### src/rtl/pc_fetch_seq.sv
// rtl/pc_fetch_seq.sv - program counter and fetch sequencer with start/done handshake
//
// Optional feature macro: PC_FETCH_ICOUNT_EN (adds the icount output)
//
// Ports:
//   icount      out 16      instructions executed in the current/last run (PC_FETCH_ICOUNT_EN only)
//   clk         in  1       system clock, rising edge
//   reset       in  1       synchronous active-high reset
//   start       in  1       run request, level-sampled
//   halt        in  1       decoded halt for the instruction at pc
//   br_taken    in  1       branch condition true for the instruction at pc
//   br_rel      in  1       1 = relative branch, 0 = absolute branch through the LUT
//   br_lut_idx  in  LUT_AW  LUT index for an absolute branch
//   br_off      in  OFF_W   signed relative branch offset
//   lut_we      in  1       LUT write enable (IDLE/HALTED only)
//   lut_waddr   in  LUT_AW  LUT write address
//   lut_wdata   in  PC_W    LUT write data
//   pc          out PC_W    current instruction address
//   running     out 1       high while in RUN
//   done        out 1       program finished (halt or wrap fault)
//   fault       out 1       pc wrapped past its top address without a halt
module pc_fetch_seq #(
   parameter int PC_W       = 10,
   parameter int LUT_AW     = 4,
   parameter int OFF_W      = 6,
   parameter int START_ADDR = 0
) (
`ifdef PC_FETCH_ICOUNT_EN
   output logic [15:0]       icount,
`endif
   input  logic              clk,
   input  logic              reset,
   input  logic              start,
   input  logic              halt,
   input  logic              br_taken,
   input  logic              br_rel,
   input  logic [LUT_AW-1:0] br_lut_idx,
   input  logic [OFF_W-1:0]  br_off,
   input  logic              lut_we,
   input  logic [LUT_AW-1:0] lut_waddr,
   input  logic [PC_W-1:0]   lut_wdata,
   output logic [PC_W-1:0]   pc,
   output logic              running,
   output logic              done,
   output logic              fault
);

   localparam logic [PC_W-1:0] START_PC = PC_W'(START_ADDR);

   typedef enum logic [1:0] {IDLE, ARMED, RUN, HALTED} state_t;

   state_t            state, state_nxt;
   logic [PC_W-1:0]   pc_nxt;
   logic              running_nxt, done_nxt, fault_nxt;
   logic [PC_W-1:0]   lut [0:2**LUT_AW-1];
   logic [PC_W-1:0]   off_ext;
   logic              lut_open;
   logic              start_accept;

   // Relative offsets are two's complement; the add wraps modulo 2^PC_W.
   assign off_ext      = {{(PC_W-OFF_W){br_off[OFF_W-1]}}, br_off};
   assign lut_open     = (state == IDLE) || (state == HALTED);
   assign start_accept = lut_open && start;

   always_comb begin
      state_nxt   = state;
      pc_nxt      = pc;
      running_nxt = running;
      done_nxt    = done;
      fault_nxt   = fault;
      case (state)
         IDLE: begin
            if (start) begin
               pc_nxt    = START_PC;
               state_nxt = ARMED;
            end
         end
         ARMED: begin
            // Wait for start to fall so a held start never launches the program.
            if (!start) begin
               state_nxt   = RUN;
               running_nxt = 1'b1;
            end
         end
         RUN: begin
            if (halt) begin
               state_nxt   = HALTED;
               running_nxt = 1'b0;
               done_nxt    = 1'b1;
            end else if (br_taken && br_rel) begin
               pc_nxt = pc + off_ext;
            end else if (br_taken) begin
               pc_nxt = lut[br_lut_idx];
            end else if (pc == {PC_W{1'b1}}) begin
               // Falling off the top of memory: stop with a fault instead of wrapping silently.
               pc_nxt      = '0;
               fault_nxt   = 1'b1;
               done_nxt    = 1'b1;
               running_nxt = 1'b0;
               state_nxt   = HALTED;
            end else begin
               pc_nxt = pc + PC_W'(1);
            end
         end
         HALTED: begin
            if (start) begin
               done_nxt  = 1'b0;
               fault_nxt = 1'b0;
               pc_nxt    = START_PC;
               state_nxt = ARMED;
            end
         end
         default: state_nxt = IDLE;
      endcase
   end

   always_ff @(posedge clk) begin
      if (reset) begin
         state   <= IDLE;
         pc      <= START_PC;
         running <= 1'b0;
         done    <= 1'b0;
         fault   <= 1'b0;
      end else begin
         state   <= state_nxt;
         pc      <= pc_nxt;
         running <= running_nxt;
         done    <= done_nxt;
         fault   <= fault_nxt;
      end
   end

   // The LUT is frozen while a program is armed or running.
   always_ff @(posedge clk) begin
      if (reset) begin
         for (int i = 0; i < 2**LUT_AW; i++) lut[i] <= '0;
      end else if (lut_we && lut_open) begin
         lut[lut_waddr] <= lut_wdata;
      end
   end

`ifdef PC_FETCH_ICOUNT_EN
   always_ff @(posedge clk) begin
      if (reset || start_accept) begin
         icount <= '0;
      end else if (state == RUN && icount != 16'hFFFF) begin
         icount <= icount + 16'd1;
      end
   end
`else
   logic unused_start_accept;
   assign unused_start_accept = start_accept;
`endif

endmodule

### config.mk
export PLATFORM = ihp-sg13g2
export DESIGN_NAME = pc_fetch_seq
export DESIGN_NICKNAME = d
export VERILOG_FILES = /design/src/rtl/pc_fetch_seq.sv
export SDC_FILE = /design/constraint.sdc
export NUM_CORES = 1
export LEC_CHECK = 0
export ABC_AREA = 1
export BUFFER_PORTS_ARGS = -buffer_cell sg13g2_buf_2
export CORE_UTILIZATION = 50
export CTS_BUF_LIST = sg13g2_buf_4 sg13g2_buf_8
export CTS_CLUSTER_DIAMETER = 40
export CTS_CLUSTER_SIZE = 7
export DETAILED_ROUTE_END_ITERATION = 7
export GPL_TIMING_DRIVEN = 0
export PLACE_DENSITY_LB_ADDON = 0.1
export SLEW_MARGIN = 20
export SYNTH_ARGS = -nofsm -noshare
export SYNTH_HDL_FRONTEND = slang
export SYNTH_SLANG_ARGS = --single-unit
### constraint.sdc
create_clock -name clk -period 1.32 [get_ports clk]
set_input_delay 0.264 -clock clk [delete_from_list [all_inputs] [get_ports clk]]
set_output_delay 0.264 -clock clk [all_outputs]
set_load 0.005 [all_outputs]
### ihp-sg13g2_excerpts/config.mk
# Some lines of ihp-sg13g2/config.mk
# The design's config.mk overrides what is set with ?=.
export DONT_USE_CELLS += \
sg13g2_lgcp_1 \
sg13g2_sighold \
sg13g2_slgcp_1 \
sg13g2_dfrbp_2
export CORE_MARGIN ?= 17.5
export PLACE_DENSITY ?= 0.65
export MIN_ROUTING_LAYER    ?= Metal2
export MAX_ROUTING_LAYER    ?= Metal5
### ihp-sg13g2_excerpts/tech.lef
# Some lines of ihp-sg13g2/lef/sg13g2_tech.lef
LAYER Metal2
  TYPE ROUTING ;
  DIRECTION VERTICAL ;
  PITCH 0.48 ;
  WIDTH 0.20 ;
END Metal2
LAYER Metal3
  TYPE ROUTING ;
  DIRECTION HORIZONTAL ;
  PITCH 0.42 ;
  WIDTH 0.20 ;
END Metal3
LAYER Metal4
  TYPE ROUTING ;
  DIRECTION VERTICAL ;
  PITCH 0.48 ;
  WIDTH 0.20 ;
END Metal4
LAYER Metal5
  TYPE ROUTING ;
  DIRECTION HORIZONTAL ;
  PITCH 0.42 ;
  WIDTH 0.20 ;
END Metal5
# Some lines of ihp-sg13g2/lef/sg13g2_stdcell.lef
SITE CoreSite
  CLASS CORE ;
  SIZE 0.48 BY 3.78 ;
END CoreSite
### ihp-sg13g2_excerpts/setRC.tcl
# Some lines of ihp-sg13g2/setRC.tcl
# kohm/um and pF/um, for estimates until the routed wires are extracted.
set_layer_rc -layer Metal2 -resistance 2.53519E-03 -capacitance 1.69121E-04
set_layer_rc -layer Metal3 -resistance 1.54329E-03 -capacitance 1.82832E-04
set_layer_rc -layer Metal4 -resistance 6.31424E-04 -capacitance 1.66454E-04
set_layer_rc -layer Metal5 -resistance 6.84051E-04 -capacitance 8.57431E-05
set_wire_rc -signal -resistance 2.07259E-03 -capacitance 1.73072E-04
set_wire_rc -clock -resistance 2.48603E-03 -capacitance 1.44812E-04
### ihp-sg13g2_excerpts/cells.lib
/* Parts of the Liberty data used for synthesis and timing (excerpt, values as in the source).
   Cells: for some kinds of gate, the type with the most total area after synthesis (run 1). It also
   covers part of the worst setup path after layout (run 1). Some of that path's arcs have their
   delay table, in full. The other tables are samples, cut to their first index points. Other cells,
   attributes and tables are omitted. */
/* ihp-sg13g2/lib/sg13g2_stdcell_typ_1p20V_25C.lib */
library (sg13g2_stdcell_typ_1p20V_25C) {
  delay_model : table_lookup;
  capacitive_load_unit (1,pf);
  leakage_power_unit : "1pW";
  time_unit : "1ns";
  voltage_unit : "1V";
  input_threshold_pct_fall : 50;
  input_threshold_pct_rise : 50;
  nom_temperature : 25;
  nom_voltage : 1.2;
  output_threshold_pct_fall : 50;
  output_threshold_pct_rise : 50;
  slew_lower_threshold_pct_fall : 20;
  slew_lower_threshold_pct_rise : 20;
  slew_upper_threshold_pct_fall : 80;
  slew_upper_threshold_pct_rise : 80;
  operating_conditions (sg13g2_stdcell_typ_1p20V_25C) {
    process : 1;
    temperature : 25;
    voltage : 1.2;
  }
  power_lut_template (POWER_7x7ds1) {
    variable_1 : input_transition_time;
    variable_2 : total_output_net_capacitance;
  }
  lu_table_template (TIMING_DELAY_7x7ds1) {
    variable_1 : input_net_transition;
    variable_2 : total_output_net_capacitance;
  }
  power_lut_template (passive_POWER_7x1ds1) {
    variable_1 : input_transition_time;
  }
  cell (sg13g2_a21oi_1) {
    area : 9.072;
    cell_leakage_power : 114.477;
    pin (Y) {
      direction : "output";
      function : "!((A1*A2)+B1)";
    }
    pin (A1) {
      direction : "input";
      capacitance : 0.00301392;
    }
    pin (A2) {
      direction : "input";
      capacitance : 0.00304949;
    }
    pin (B1) {
      direction : "input";
      capacitance : 0.00287829;
    }
  }
  cell (sg13g2_buf_1) {
    area : 7.2576;
    pin (X) {
      direction : "output";
      function : "A";
      timing () {
        related_pin : "A";
        timing_sense : positive_unate;
        timing_type : combinational;
        cell_fall (TIMING_DELAY_7x7ds1) {
          index_1 ("0.0186, 0.0966, 0.174, 0.3294, 0.6408, 1.263, 2.5074");
          index_2 ("0.001, 0.0234, 0.039, 0.0648, 0.108, 0.18, 0.3");
          values ( \
            "0.0526983, 0.107891, 0.142774, 0.200168, 0.296146, 0.455843, 0.722237", \
            "0.0854813, 0.142136, 0.177085, 0.234525, 0.330515, 0.491617, 0.756459", \
            "0.105421, 0.163464, 0.198522, 0.256115, 0.352066, 0.511884, 0.778005", \
            "0.132725, 0.194589, 0.229552, 0.287209, 0.383192, 0.54323, 0.809102", \
            "0.16867, 0.237272, 0.27227, 0.32979, 0.425438, 0.585066, 0.851331", \
            "0.212305, 0.292907, 0.329177, 0.387075, 0.482603, 0.641712, 0.908017", \
            "0.262584, 0.362418, 0.402889, 0.463657, 0.559591, 0.719389, 0.985341" \
          );
        }
      }
    }
    pin (A) {
      direction : "input";
      capacitance : 0.00226339;
    }
  }
  cell (sg13g2_dfrbpq_1) {
    area : 48.9888;
    cell_leakage_power : 510.516;
    pin (Q) {
      direction : "output";
      function : "IQ";
    }
    pin (CLK) {
      direction : "input";
      capacitance : 0.00276968;
      internal_power () {
        rise_power (passive_POWER_7x1ds1) {
          index_1 ("0.0186, 0.0966");
          values ( \
            "0.0110468, 0.0106605" \
          );
        }
      }
    }
    pin (D) {
      direction : "input";
      capacitance : 0.00141962;
    }
    pin (RESET_B) {
      direction : "input";
      capacitance : 0.00508666;
    }
    ff (IQ,IQN) {
      clear : "RESET_B'";
      clocked_on : "CLK";
      next_state : "D";
    }
  }
  cell (sg13g2_dfrbpq_2) {
    area : 50.8032;
    pin (Q) {
      direction : "output";
      function : "IQ";
      timing () {
        related_pin : "CLK";
        timing_sense : non_unate;
        timing_type : rising_edge;
        cell_rise (TIMING_DELAY_7x7ds1) {
          index_1 ("0.0186, 0.0966, 0.174, 0.3294, 0.6408, 1.263, 2.5074");
          index_2 ("0.001, 0.0468, 0.078, 0.1296, 0.216, 0.36, 0.6");
          values ( \
            "0.167479, 0.239245, 0.282804, 0.354412, 0.474129, 0.673521, 1.006", \
            "0.205028, 0.276785, 0.320311, 0.392013, 0.511729, 0.711206, 1.04357", \
            "0.230715, 0.302456, 0.345941, 0.417511, 0.537241, 0.736556, 1.0695", \
            "0.269105, 0.340814, 0.384362, 0.455974, 0.575667, 0.774967, 1.10725", \
            "0.3243, 0.396061, 0.439583, 0.511148, 0.630938, 0.830225, 1.16242", \
            "0.400433, 0.47233, 0.515871, 0.587529, 0.707205, 0.906748, 1.23883", \
            "0.502744, 0.575123, 0.618683, 0.690349, 0.810033, 1.00941, 1.34157" \
          );
        }
      }
    }
    pin (CLK) {
      direction : "input";
      capacitance : 0.00277906;
    }
    pin (D) {
      direction : "input";
      capacitance : 0.00142328;
    }
    pin (RESET_B) {
      direction : "input";
      capacitance : 0.00513072;
    }
    ff (IQ,IQN) {
      clear : "RESET_B'";
      clocked_on : "CLK";
      next_state : "D";
    }
  }
  cell (sg13g2_nand2_1) {
    area : 7.2576;
    cell_leakage_power : 81.2456;
    pin (Y) {
      direction : "output";
      function : "!(A*B)";
      timing () {
        related_pin : "A";
        timing_sense : negative_unate;
        timing_type : combinational;
        cell_rise (TIMING_DELAY_7x7ds1) {
          index_1 ("0.0186, 0.0966, 0.174, 0.3294, 0.6408, 1.263, 2.5074");
          index_2 ("0.001, 0.0234, 0.039, 0.0648, 0.108, 0.18, 0.3");
          values ( \
            "0.022718, 0.0868603, 0.130096, 0.20142, 0.320847, 0.520133, 0.85146", \
            "0.0437056, 0.129513, 0.174291, 0.246105, 0.365471, 0.565524, 0.89649", \
            "0.0541793, 0.163308, 0.213434, 0.287968, 0.407899, 0.606988, 0.938816", \
            "0.0673349, 0.215685, 0.278617, 0.36541, 0.493274, 0.695091, 1.0268", \
            "0.0822709, 0.29173, 0.37664, 0.49014, 0.644312, 0.865312, 1.20561", \
            "0.0964593, 0.388683, 0.511224, 0.665425, 0.871485, 1.1448, 1.53076", \
            "0.10454, 0.507495, 0.681373, 0.905076, 1.19194, 1.56387, 2.05647" \
          );
        }
      }
    }
    pin (A) {
      direction : "input";
      capacitance : 0.00288593;
    }
    pin (B) {
      direction : "input";
      capacitance : 0.00297812;
    }
  }
  cell (sg13g2_o21ai_1) {
    area : 9.072;
    cell_leakage_power : 126.64;
    pin (Y) {
      direction : "output";
      function : "!((A1+A2)*B1)";
      internal_power () {
        related_pin : "B1";
        rise_power (POWER_7x7ds1) {
          index_1 ("0.0186, 0.0966, 0.174");
          index_2 ("0.001, 0.0234, 0.039");
          values ( \
            "0.00172614, 0.00224959, 0.00224182", \
            "0.00156982, 0.00200902, 0.00204874", \
            "0.00172095, 0.00186158, 0.00200056" \
          );
        }
      }
    }
    pin (A1) {
      direction : "input";
      capacitance : 0.00337155;
    }
    pin (A2) {
      direction : "input";
      capacitance : 0.0033406;
    }
    pin (B1) {
      direction : "input";
      capacitance : 0.00320963;
    }
  }
}
==> Use of the excerpt's cells after synthesis (run 1) <==
{ "synth_cells_by_type": {"columns": ["cell", "n", "area_um2"], "rows": [
  ["dfrbpq_1", 175, 8573.0],
  ["o21ai_1", 218, 1977.7],
  ["nand2_1", 227, 1647.5],
  ["a21oi_1", 73, 662.3],
  ["buf_1", 81, 587.9],
  ["types not in the excerpt (24)", 344, 3031.7],
  ["total", 1118, 16480.0]
]} }

==> Worst setup path after layout (run 1), arc by arc <==
Extracted parasitics: loads include the wires, and delays are computed at the effective capacitance, not at the whole load.
{ "layout_launch": {"path_kind": "register to register", "launch_clock_arrival_ns": 0.3121} }
{ "layout_arcs": {"columns": ["cell", "arc", "edge_in_out", "wire_delay_in_ns", "in_slew_ns", "fanout", "output_load_pF", "arc_delay_ns"], "rows": [
  ["dfrbpq_2", "CLK->Q", "rise->rise", 0.0000, 0.0277, 5, 0.0285, 0.2149],
  ["nand2_2", "A->Y", "rise->fall", 0.0003, 0.0690, 2, 0.0118, 0.0680],
  ["buf_1", "A->X", "fall->fall", 0.0001, 0.0532, 1, 0.0045, 0.0760],
  ["buf_1", "A->X", "fall->fall", 0.0001, 0.0249, 1, 0.0081, 0.0727],
  ["buf_1", "A->X", "fall->fall", 0.0001, 0.0340, 1, 0.0034, 0.0652],
  ["buf_1", "A->X", "fall->fall", 0.0000, 0.0214, 1, 0.0037, 0.0605],
  ["buf_1", "A->X", "fall->fall", 0.0000, 0.0216, 1, 0.0047, 0.0632],
  ["buf_1", "A->X", "fall->fall", 0.0001, 0.0244, 1, 0.0081, 0.0726],
  ["buf_1", "A->X", "fall->fall", 0.0001, 0.0340, 1, 0.0054, 0.0701],
  ["buf_1", "A->X", "fall->fall", 0.0001, 0.0267, 1, 0.0033, 0.0618],
  ["buf_1", "A->X", "fall->fall", 0.0000, 0.0208, 1, 0.0039, 0.0607],
  ["buf_1", "A->X", "fall->fall", 0.0000, 0.0221, 1, 0.0047, 0.0634],
  ["buf_1", "A->X", "fall->fall", 0.0000, 0.0244, 1, 0.0078, 0.0720],
  ["buf_2", "A->X", "fall->fall", 0.0001, 0.0333, 2, 0.0105, 0.0807],
  ["nand2_1", "A->Y", "fall->rise", 0.0001, 0.0289, 1, 0.0056, 0.0392],
  ["nand3_1", "B->Y", "rise->fall", 0.0001, 0.0369, 1, 0.0040, 0.0780],
  ["a22oi_1", "A2->Y", "fall->rise", 0.0000, 0.0580, 1, 0.0063, 0.1081],
  ["nand2_1", "A->Y", "rise->fall", 0.0001, 0.1068, 1, 0.0070, 0.0858],
  ["a21oi_1", "A1->Y", "fall->rise", 0.0001, 0.0642, 1, 0.0030, 0.0741]
]} }
{ "layout_path_end": {"t_arrival_ns": 1.8005, "required_time_ns": 1.5028, "slack_ns": -0.2977} }

==> results.txt, run 1 <==
routed len/inst: 31.24 µm
largest net degree at the start of global routing: 17
clk slew on worst S/H paths: 30 ps
switching share of power: 0.2079
most common cell after layout, fill and taps aside: o21ai_1
Worst Clk Skew: 18.85 ps
Sequential Power Share: 0.545
Clock Power Share: 0.319
WP data required: 1500 ps
setup TNS: -4872 ps
most frequent cells in the layout: o21ai_1, tiehi, dfrbpq_1, nand2_1, buf_1
RSZ-0062 raised after global routing: true
root buffer cell: buf_8
Initial Util: 0.5126
RePlAce Congestion: 0.4740
vias per inst: 6.197
Slew Viols, Final: 0
reg2reg path depth: 18
Placement Setup Slack: -1102 ps
initial antenna violation count: 0
Internal Power: 11020 µW
status: finished, violations left
share of cells above drive strength 1: 0.2341
grt Metal2 use: 0.3292
Die Width: 216.6 µm
Core Footprint: 32150 µm²
detailed placement HPWL: 34570 µm
critical path peak fanout: 5
final worst setup slack: -297.7 ps
CTS tree: built
H-tree depth reported by CTS: 5
global-route wire length before repair: 68050 µm
crit path launch type: flop
Initial DRC Count: 892
Final Hold Vio Count: 0
Max Cap Violations: 0
Leak: 0.7469 µW
CP Capture Type: flop
dpl cells: 1409
Metal4 Use GR: 0.007839
power per cell area: 603.6 nW/µm²
endpoints failing setup: 87
Finished Layout Cells: 1585
Vias: 9822
Die ar.: 46890 µm²
Comb power frac: 0.136
Synth Cell Area: 16480 µm²
average cell area after synthesis: 14.74 µm²
TAP cells: 0
Hold Path Depth: 4
Worst-Skew Late Latency: 320 ps
First-pass DRT Iterations: 5
Psw: 2892 µW
failing checks: fanout limit, setup timing
# DRC: 0
Slew HR: 0.7401
max-fanout violation count: 1
worst setup path category: reg -> reg
Worst Tran Pin Value: 651.7 ps
diode count: 0
Die Y: 216.6 µm
Mapped Cells: 1118
Max Fclk: 618.2 MHz
post-route minimum period: 1618 ps
total grt overflow: 0
Seq/Total Area, Yosys: 0.5202
GR Util All Layers: 0.1298
clock sinks: 175
Critical Path AT: 1800 ps
P&R area growth vs syn: 39.85%
Distinct cells, synth: 29
I/O pin count: 44
remaining antenna violation count: 0
Max rail drop VDD: 14.49 mV
num rows: 47
clock buffer depth: 3
vias in the first global route: 8972
IO Port Bufs: 38
number of warnings issued by yosys: 1
Total Routed Length: 49520 µm
nets@finish: 1602
Synth Register Bits: 175
hold crit path type: in -> reg
fin crit share: 1.226
grt Metal3 use: 0.1974
CTS Buf Count: 49
GR peak layer: Metal2
==> cells in the mapped netlist (all sizes together) <==
library cell	n	area, µm²
nand2	236	1745
and2	3	29.03
nand4	3	32.66
nand3	102	925.3
nand3b	2	25.40
nor2b	3	30.84
and3	1	12.70
inv	71	390.1
nand2b	81	734.8
nor3	4	36.29
a21o	8	101.6
dfrbpq	175	8573
buf	84	644.1
a22oi	4	43.39
xor2	5	72.58
a221oi	4	58.06
nor2	32	261.3
o21ai	218	1978
a21oi	74	676.8
tiehi	1	7.258
xnor2	7	101.6
==> worst max-delay path, cell delays in order, from the launching register on <==
cell,delay [ps]
dfrbpq_2,210
nand2_2,70
buf_1,80
buf_1,70
buf_1,70
buf_1,60
buf_1,60
buf_1,70
buf_1,70
buf_1,60
buf_1,60
buf_1,60
buf_1,70
buf_2,80
nand2_1,40
nand3_1,80
a22oi_1,110
nand2_1,90
a21oi_1,70
==> flip-flops by register name (all words and copies together) (netlist names) <==
name and cells:
running 1, pc 10, fault 1, lut 160
done 1, state 2
==> final timing paths <==
kind | from | end | slack, ps
hold / removal | reset | running | 210
hold reg to reg | lut[11][2] | lut[11][2] | 290
setup reg to reg | pc[1] | pc[2] | -300
setup / recovery | pc[1] | pc[2] | -300
==> area by class of cell <==
| type | count | area, µm² |
|---|---|---|
| Buffer | 73 | 929.0 |
| Clock buffer | 49 | 1156 |
| Clock inverter | 16 | 87.09 |
| Fill cell | 1446 | 9101 |
| Inverter | 71 | 404.6 |
| Multi-Input combinational cell | 787 | 7316 |
| Sequential cell | 175 | 8582 |
| Tie cell | 175 | 1270 |
| Timing Repair Buffer | 239 | 3304 |
==> kinds of logic (layout without fill, tap and decap cells) <==
group / count (synthesis) / count (layout) / synth area share
AO/OA/AOI/OAI: 308 / 308 / 0.1734
XOR/XNOR: 12 / 12 / 0.01057
buffers and inverters: 155 / 448 / 0.06276
flip-flops: 175 / 175 / 0.5202
other: 1 / 175 / 0.0004404
AND/OR/NAND/NOR: 467 / 467 / 0.2326
==> power by group through the flow <==
stage	Clock, µW	Sequential (µW)	Combinational, µW
floorplan	0	7610	855
global placement	0	7620	1250
detailed placement	0	7630	1360
CTS	4410	7570	1610
global route	4670	7590	2020
finish	4440	7580	1890
==> timing repair <==
item,in CTS,in global routing
setup buffers,90,62
cloned,0,0
resized for setup,208,211
endpoints found under the setup margin,175,169
hold buffers,0,0
pin swaps,38,50
==> per-layer routing <==
layer   up-vias  wire (µm)
Metal3      695      20370
Metal2     4508      23720
Metal4       17       5293
Metal1     4602          -
Metal5        -        126
==> per-stage QoR <==
step                total power (µW)  hold WS [ps]  utilization  instance area [µm²]
floorplan                       8461         265.7            -                17760
global placement                8869         275.2       0.5631                18100
detailed placement              8988         279.3       0.5810                18680
CTS                            13590         185.7       0.6663                21420
global route                   14280         169.1       0.7169                23050
finish                         13910         211.8       0.7169                23050
No activity file was read; power rests on OpenSTA's default activity.
==> inputs of run 2 (changes only) <==
--- a/config.mk
+++ b/config.mk
@@ -14,6 +14,7 @@
 export DETAILED_ROUTE_END_ITERATION = 7
 export GPL_TIMING_DRIVEN = 0
 export PLACE_DENSITY_LB_ADDON = 0.1
+export SKIP_CTS_REPAIR_TIMING = 1
 export SLEW_MARGIN = 20
 export SYNTH_ARGS = -nofsm -noshare
 export SYNTH_HDL_FRONTEND = slang
==> run 2 against run 1 <==
- the run still ends with fanout limit, setup timing unresolved
- sequential power is essentially flat
- clock-buffer cell count unchanged
- power about the same
- flip-flop and latch count is the same
- routed wire length shrank 0.22%
- clock skew is 9.2 ps lower
- hold slack gained 8.2 ps
- worst setup slack worse by 22 ps
- global-route usage decreased by 0.57 points
==> results.txt, run 2 (synthesized netlist as in run 1, its figures left out) <==
status: finished, violations left (unchanged)
failing checks: fanout limit, setup timing (unchanged)
Finished Layout Cells: 1576 (was 1585)
Critical Path AT: 1830 ps (was 1800 ps)
dpl cells: 1409 (unchanged)
remaining antenna violation count: 0 (unchanged)
CTS Buf Count: 49 (unchanged)
share of cells above drive strength 1: 0.2532 (was 0.2341)
R2R Setup Slk: -320 ps (was -300 ps)
Final Hold Vio Count: 0 (unchanged)
hold crit path type: in -> reg (unchanged)
power per cell area: 600.2 nW/µm² (was 603.6 nW/µm²)
post-route minimum period: 1639 ps (was 1618 ps)
CP delay by family, top: simple AND/OR/NAND/NOR gates (was buffers and inverters)
critical path peak fanout: 6 (was 5)
First-pass DRT Iterations: 6 (was 5)
endpoints failing setup: 176 (was 87)
Core Footprint: 32150 µm² (unchanged)
setup TNS: -22200 ps (was -4872 ps)
GR Util All Layers: 0.1241 (was 0.1298)
num rows: 47 (unchanged)
Die Width: 216.6 µm (unchanged)
IO Port Bufs: 38 (unchanged)
root buffer cell: buf_8 (unchanged)
global-route wire length before repair: 64870 µm (was 68050 µm)
CTS tree: built (unchanged)
I/O pin count: 44 (unchanged)
clk slew on worst S/H paths: 30 ps (about the same)
clock sinks: 175 (unchanged)
worst r2r src: pc[0] (was pc[1])
Die ar.: 46890 µm² (unchanged)
WP data required: 1510 ps (was 1500 ps)
Worst Clk Skew: 9.673 ps (was 18.85 ps)
RSZ-0062 raised after global routing: true (unchanged)
Slew Viols, Final: 0 (unchanged)
Vias: 9756 (was 9822)
fin crit share: 1.242 (was 1.226)
Die Y: 216.6 µm (unchanged)
final worst setup slack: -319.2 ps (was -297.7 ps)
CP bufs+invs: 2 (was 12)
Slew HR: 0.7832 (was 0.7401)
Max rail drop VDD: 12.12 mV (was 14.49 mV)
critical path's largest stage delay: 220 ps (was 210 ps)
Worst-Skew Late Latency: 320 ps (about the same)
Max stage delay cell, worst path: dfrbpq_2 (unchanged)
Leak: 0.7454 µW (was 0.7469 µW)
initial antenna violation count: 0 (unchanged)
most common cell after layout, fill and taps aside: o21ai_1 (unchanged)
top flop regs: lut (160), pc (10), state (2) (unchanged)
worst setup path category: reg -> reg (unchanged)
number of flip-flops under the largest register name: 160 (unchanged)
start point of the critical path: pc[0] (was pc[1])
Worst Tran Pin Value: 543.6 ps (was 651.7 ps)
crit path launch type: flop (unchanged)
vias in the first global route: 8519 (was 8972)
max-fanout violation count: 1 (unchanged)
most frequent cells in the layout: o21ai_1, tiehi, dfrbpq_1, buf_8, nand2_2 (was o21ai_1, tiehi, dfrbpq_1, nand2_1, buf_1)
nets@finish: 1593 (was 1602)
P&R area growth vs syn: 40.69% (was 39.85%)
H-tree depth reported by CTS: 5 (unchanged)
clock buffer depth: 3 (unchanged)
# DRC: 0 (unchanged)
routed len/inst: 31.35 µm (was 31.24 µm)
total grt overflow: 0 (unchanged)
largest net degree at the start of global routing: 17 (unchanged)
Placement Setup Slack: -1102 ps (unchanged)
vias per inst: 6.190 (was 6.197)
RePlAce Congestion: 0.4740 (unchanged)
Most flops, register: lut (unchanged)
TAP cells: 0 (unchanged)
HP Start: reset (unchanged)
CP Capture Type: flop (unchanged)
Max Fclk: 610.0 MHz (was 618.2 MHz)
Initial Util: 0.5126 (unchanged)
detailed placement HPWL: 34570 µm (unchanged)
Initial DRC Count: 938 (was 892)
Total Routed Length: 49410 µm (was 49520 µm)
cell mode on critical path: nor2_2 (was buf_1)
diode count: 0 (unchanged)
crit path cell chain: nand2_2 > nor2_2 > inv_2 > nor2_2 > inv_2 > nor2_2 > nand2_2 > nor2_2 > nand2_2 > nor2_2 > nand3_1 > nand2_2 > nor2_2 > nor2b_2 > and2_2 > o21ai_1 > a21oi_2 (was nand2_2 > buf_1 > buf_1 > buf_1 > buf_1 > buf_1 > buf_1 > buf_1 > buf_1 > buf_1 > buf_1 > buf_1 > buf_2 > nand2_1 > nand3_1 > a22oi_1 > nand2_1 > a21oi_1)
Max Cap Violations: 0 (unchanged)
## run 2: changes by cell type in the layout (fill, tap and decap cells not counted), moves of 8 or more
cell and change:
buf_8 +9, buf_1 -16, buf_4 -8, nand2_1 -32, nand2_2 +32
## run 2: area by class of cell
| type | instances | area [µm²] |
|---|---|---|
| inverters | 71 | 406.4 |
| tie cells | 175 | 1270 |
| flip-flops and latches | 175 | 8580 |
| plain buffers | 81 | 1052 |
| clock buffers | 49 | 1156 |
| repair buffers | 222 | 3251 |
| clock inverters | 16 | 87.09 |
| fillers | 1436 | 8963 |
| multi-input cells | 787 | 7383 |
## run 2: path summary, 6_finish.rpt
check	depth (start not counted)	to
worst max-delay path	17	running
worst min-delay path	4	running
worst max register to register	17	running
worst min register to register	2	lut[11][2]
## run 2: tightest hold or removal path: cells and delay by family
| family | cells | cell delay [ps] |
|---|---|---|
| buf+inv | 2 | 140 |
| compound gates | 2 | 90 |
## run 2: metal layers
metal / track usage / vias up / wire length, µm
Metal1: - / 4582 / -
Metal2: 0.3113 / 4528 / 23910
Metal3: 0.1928 / 636 / 20270
Metal4: 0.005599 / 10 / 5082
Metal5: 0 / - / 142
## run 2: power by group
part	switching, µW	total (µW)	internal [µW]
clock	1680	4430	2760
combinational	1100	1900	806
sequential	109	7580	7470
## run 2: through the flow
stage	utilization	cell area, µm²	power, µW	hold WS, ps
2_1_floorplan	-	17760	8461	265.7
3_3_place_gp	0.5631	18100	8869	275.2
3_5_place_dp	0.5810	18680	8988	279.3
4_1_cts	0.6196	19920	13340	185.7
5_1_grt	0.7212	23190	14270	191.3
6_report	0.7212	23190	13920	220.0
==> inputs of run 3 (changes only) <==
--- a/config.mk
+++ b/config.mk
@@ -7,7 +7,7 @@
 export LEC_CHECK = 0
 export ABC_AREA = 1
 export BUFFER_PORTS_ARGS = -buffer_cell sg13g2_buf_2
-export CORE_UTILIZATION = 50
+export CORE_UTILIZATION = 54
 export CTS_BUF_LIST = sg13g2_buf_4 sg13g2_buf_8
 export CTS_CLUSTER_DIAMETER = 40
 export CTS_CLUSTER_SIZE = 7
==> run 3 against run 2 <==
- the run still ends with fanout limit, setup timing unresolved
- die area fell by 6.2%
- critical path depth increased by 1
- routed wire length increased by 3.2%
- sequential share of layout area shrank 0.071 points
- register-to-register slack worse by 300 ps
- design area rose by 0.17%
- utilization is 6.2 points higher
- hold slack improved by 26 ps
- clock power hardly changed
- first-iteration DRC count is 1.7% lower
- via count grew 3.0%
- critical endpoint is now state[1]
==> results.txt, run 3 (synthesized netlist as in run 1, its figures left out) <==
CP delay by family, top: simple AND/OR/NAND/NOR gates (unchanged)
TAP cells: 0 (unchanged)
num rows: 45 (was 47)
clock buffer depth: 3 (unchanged)
start point of the critical path: pc[2] (was pc[0])
vias in the first global route: 8824 (was 8519)
Leak: 0.6007 µW (was 0.7454 µW)
RSZ-0062 raised after global routing: true (unchanged)
routed len/inst: 32.23 µm (was 31.35 µm)
critical path peak fanout: 5 (was 6)
largest net degree at the start of global routing: 17 (unchanged)
CTS tree: built (unchanged)
root buffer cell: buf_8 (unchanged)
most frequent cells in the layout: o21ai_1, tiehi, dfrbpq_1, nand2_1, nand2_2 (was o21ai_1, tiehi, dfrbpq_1, buf_8, nand2_2)
GR Util All Layers: 0.1320 (was 0.1241)
number of flip-flops under the largest register name: 160 (unchanged)
endpoints failing setup: 175 (was 176)
top flop regs: lut (160), pc (10), state (2) (unchanged)
clk slew on worst S/H paths: 30 ps (about the same)
Placement Setup Slack: -900.9 ps (was -1102 ps)
Initial DRC Count: 922 (was 938)
power per cell area: 608.1 nW/µm² (was 600.2 nW/µm²)
detailed placement HPWL: 34040 µm (was 34570 µm)
worst setup path category: reg -> reg (unchanged)
P&R area growth vs syn: 40.93% (was 40.69%)
Initial Util: 0.5560 (was 0.5126)
WP data required: 1500 ps (was 1510 ps)
failing checks: fanout limit, setup timing (unchanged)
First-pass DRT Iterations: 5 (was 6)
Total Routed Length: 50990 µm (was 49410 µm)
Worst Hold Endpoint: running (unchanged)
Die Width: 209.7 µm (was 216.6 µm)
post-route minimum period: 1940 ps (was 1639 ps)
global-route wire length before repair: 64400 µm (was 64870 µm)
Critical Path AT: 2120 ps (was 1830 ps)
final worst setup slack: -619.9 ps (was -319.2 ps)
Hold Path Depth: 4 (unchanged)
cell mode on critical path: nor2_2 (unchanged)
total chip power: 14120 µW (was 13920 µW)
remaining antenna violation count: 0 (unchanged)
Die Y: 209.7 µm (was 216.6 µm)
max-fanout violation count: 1 (unchanged)
Worst Tran Pin Value: 579.0 ps (was 543.6 ps)
total grt overflow: 0 (unchanged)
H-tree depth reported by CTS: 5 (unchanged)
clock sinks: 175 (unchanged)
worst r2r src: pc[2] (was pc[0])
reg2reg path depth: 18 (was 17)
# DRC: 0 (unchanged)
Max Fclk: 515.5 MHz (was 610.0 MHz)
Max Cap Violations: 0 (unchanged)
CP bufs+invs: 4 (was 2)
setup TNS: -36890 ps (was -22200 ps)
FF-to-FF End: state[1] (was running)
fillers: 1154 (was 1436)
HP Start: reset (unchanged)
Final Hold Vio Count: 0 (unchanged)
Vias: 10050 (was 9756)
hold crit path type: in -> reg (unchanged)
Hold Worst Slack: 245.7 ps (was 220.0 ps)
IO Port Bufs: 38 (unchanged)
CTS Buf Count: 49 (unchanged)
Die ar.: 43970 µm² (was 46890 µm²)
Worst Clk Skew: 9.037 ps (was 9.673 ps)
Worst-Skew Late Latency: 310 ps (was 320 ps)
Slew Viols, Final: 0 (unchanged)
fin crit share: 1.470 (was 1.242)
Max rail drop VDD: 12.75 mV (was 12.12 mV)
initial antenna violation count: 0 (unchanged)
Slew HR: 0.7691 (was 0.7832)
Max stage delay cell, worst path: dfrbpq_1 (was dfrbpq_2)
CP Capture Type: flop (unchanged)
share of cells above drive strength 1: 0.2592 (was 0.2532)
RePlAce Congestion: 0.4689 (was 0.4740)
crit path cell chain: inv_1 > nor2_2 > inv_2 > nor2_2 > inv_2 > nor2_2 > nand2_2 > nor2_2 > nand2_2 > nor2_2 > nand3_1 > nand2_2 > nor2_2 > nor2b_2 > o21ai_1 > buf_1 > a21oi_1 > nor2_1 (was nand2_2 > nor2_2 > inv_2 > nor2_2 > inv_2 > nor2_2 > nand2_2 > nor2_2 > nand2_2 > nor2_2 > nand3_1 > nand2_2 > nor2_2 > nor2b_2 > and2_2 > o21ai_1 > a21oi_2)
critical path's largest stage delay: 230 ps (was 220 ps)
Core Footprint: 29640 µm² (was 32150 µm²)
crit path launch type: flop (unchanged)
Most flops, register: lut (unchanged)
vias per inst: 6.353 (was 6.190)
status: finished, violations left (unchanged)
most common cell after layout, fill and taps aside: o21ai_1 (unchanged)
register area: 8578 µm² (was 8580 µm²)
nets@finish: 1600 (was 1593)
I/O pin count: 44 (unchanged)
multi-input logic area: 7406 µm² (was 7383 µm²)
R2R Setup Slk: -620 ps (was -320 ps)
diode count: 0 (unchanged)
run 3: power breakdown:
part           total (µW)  internal (µW)  switching (µW)
Combinational        2080            884            1200
Sequential           7580           7470             113
Clock                4460           2750            1700
run 3: worst max-delay path by stage:
| stage | endpoint | slack, ps | depth (start not counted) |
|---|---|---|---|
| 2_1_floorplan | running | -150 | 19 |
| 6_report | state[1] | -620 | 18 |
| 3_5_place_dp | pc[1] | -900 | 14 |
| 5_1_grt | state[1] | -700 | 18 |
| 4_1_cts | lut[4][3] | -630 | 10 |
| 3_3_place_gp | pc[7] | -660 | 12 |
run 3: routing by layer:
metal / GRT usage / wire length [µm]
Metal2: 0.3000 / 22470
Metal3: 0.2296 / 22780
Metal4: 0.004003 / 5516
Metal5: 0.001177 / 215
run 3: area by class of cell:
class	count	share of cell area
sequential	175	0.3693
multi-input combinational	787	0.3189
timing repair buffer	228	0.1425
tie	175	0.05468
clock buffer	49	0.04976
buffer	82	0.04414
inverter	71	0.01719
clock inverter	15	0.003515
run 3: worst register-to-register path: stages, from the launching register on:
cell	delay [ps]
dfrbpq_1	230
inv_1	90
nor2_2	80
inv_2	40
nor2_2	70
inv_2	50
nor2_2	90
nand2_2	80
nor2_2	110
nand2_2	80
nor2_2	110
nand3_1	210
nand2_2	90
nor2_2	50
nor2b_2	60
o21ai_1	90
buf_1	110
a21oi_1	90
nor2_1	60
run 3: metrics by stage:
step | cells | util | area [µm²]
after global routing | 1582 | 0.7837 | 23230
after floorplan | 1292 | - | 17760
after global placement | 1330 | 0.6108 | 18100
after CTS | 1473 | 0.6719 | 19910
final | 1582 | 0.7837 | 23230
after detailed placement | 1409 | 0.6302 | 18680
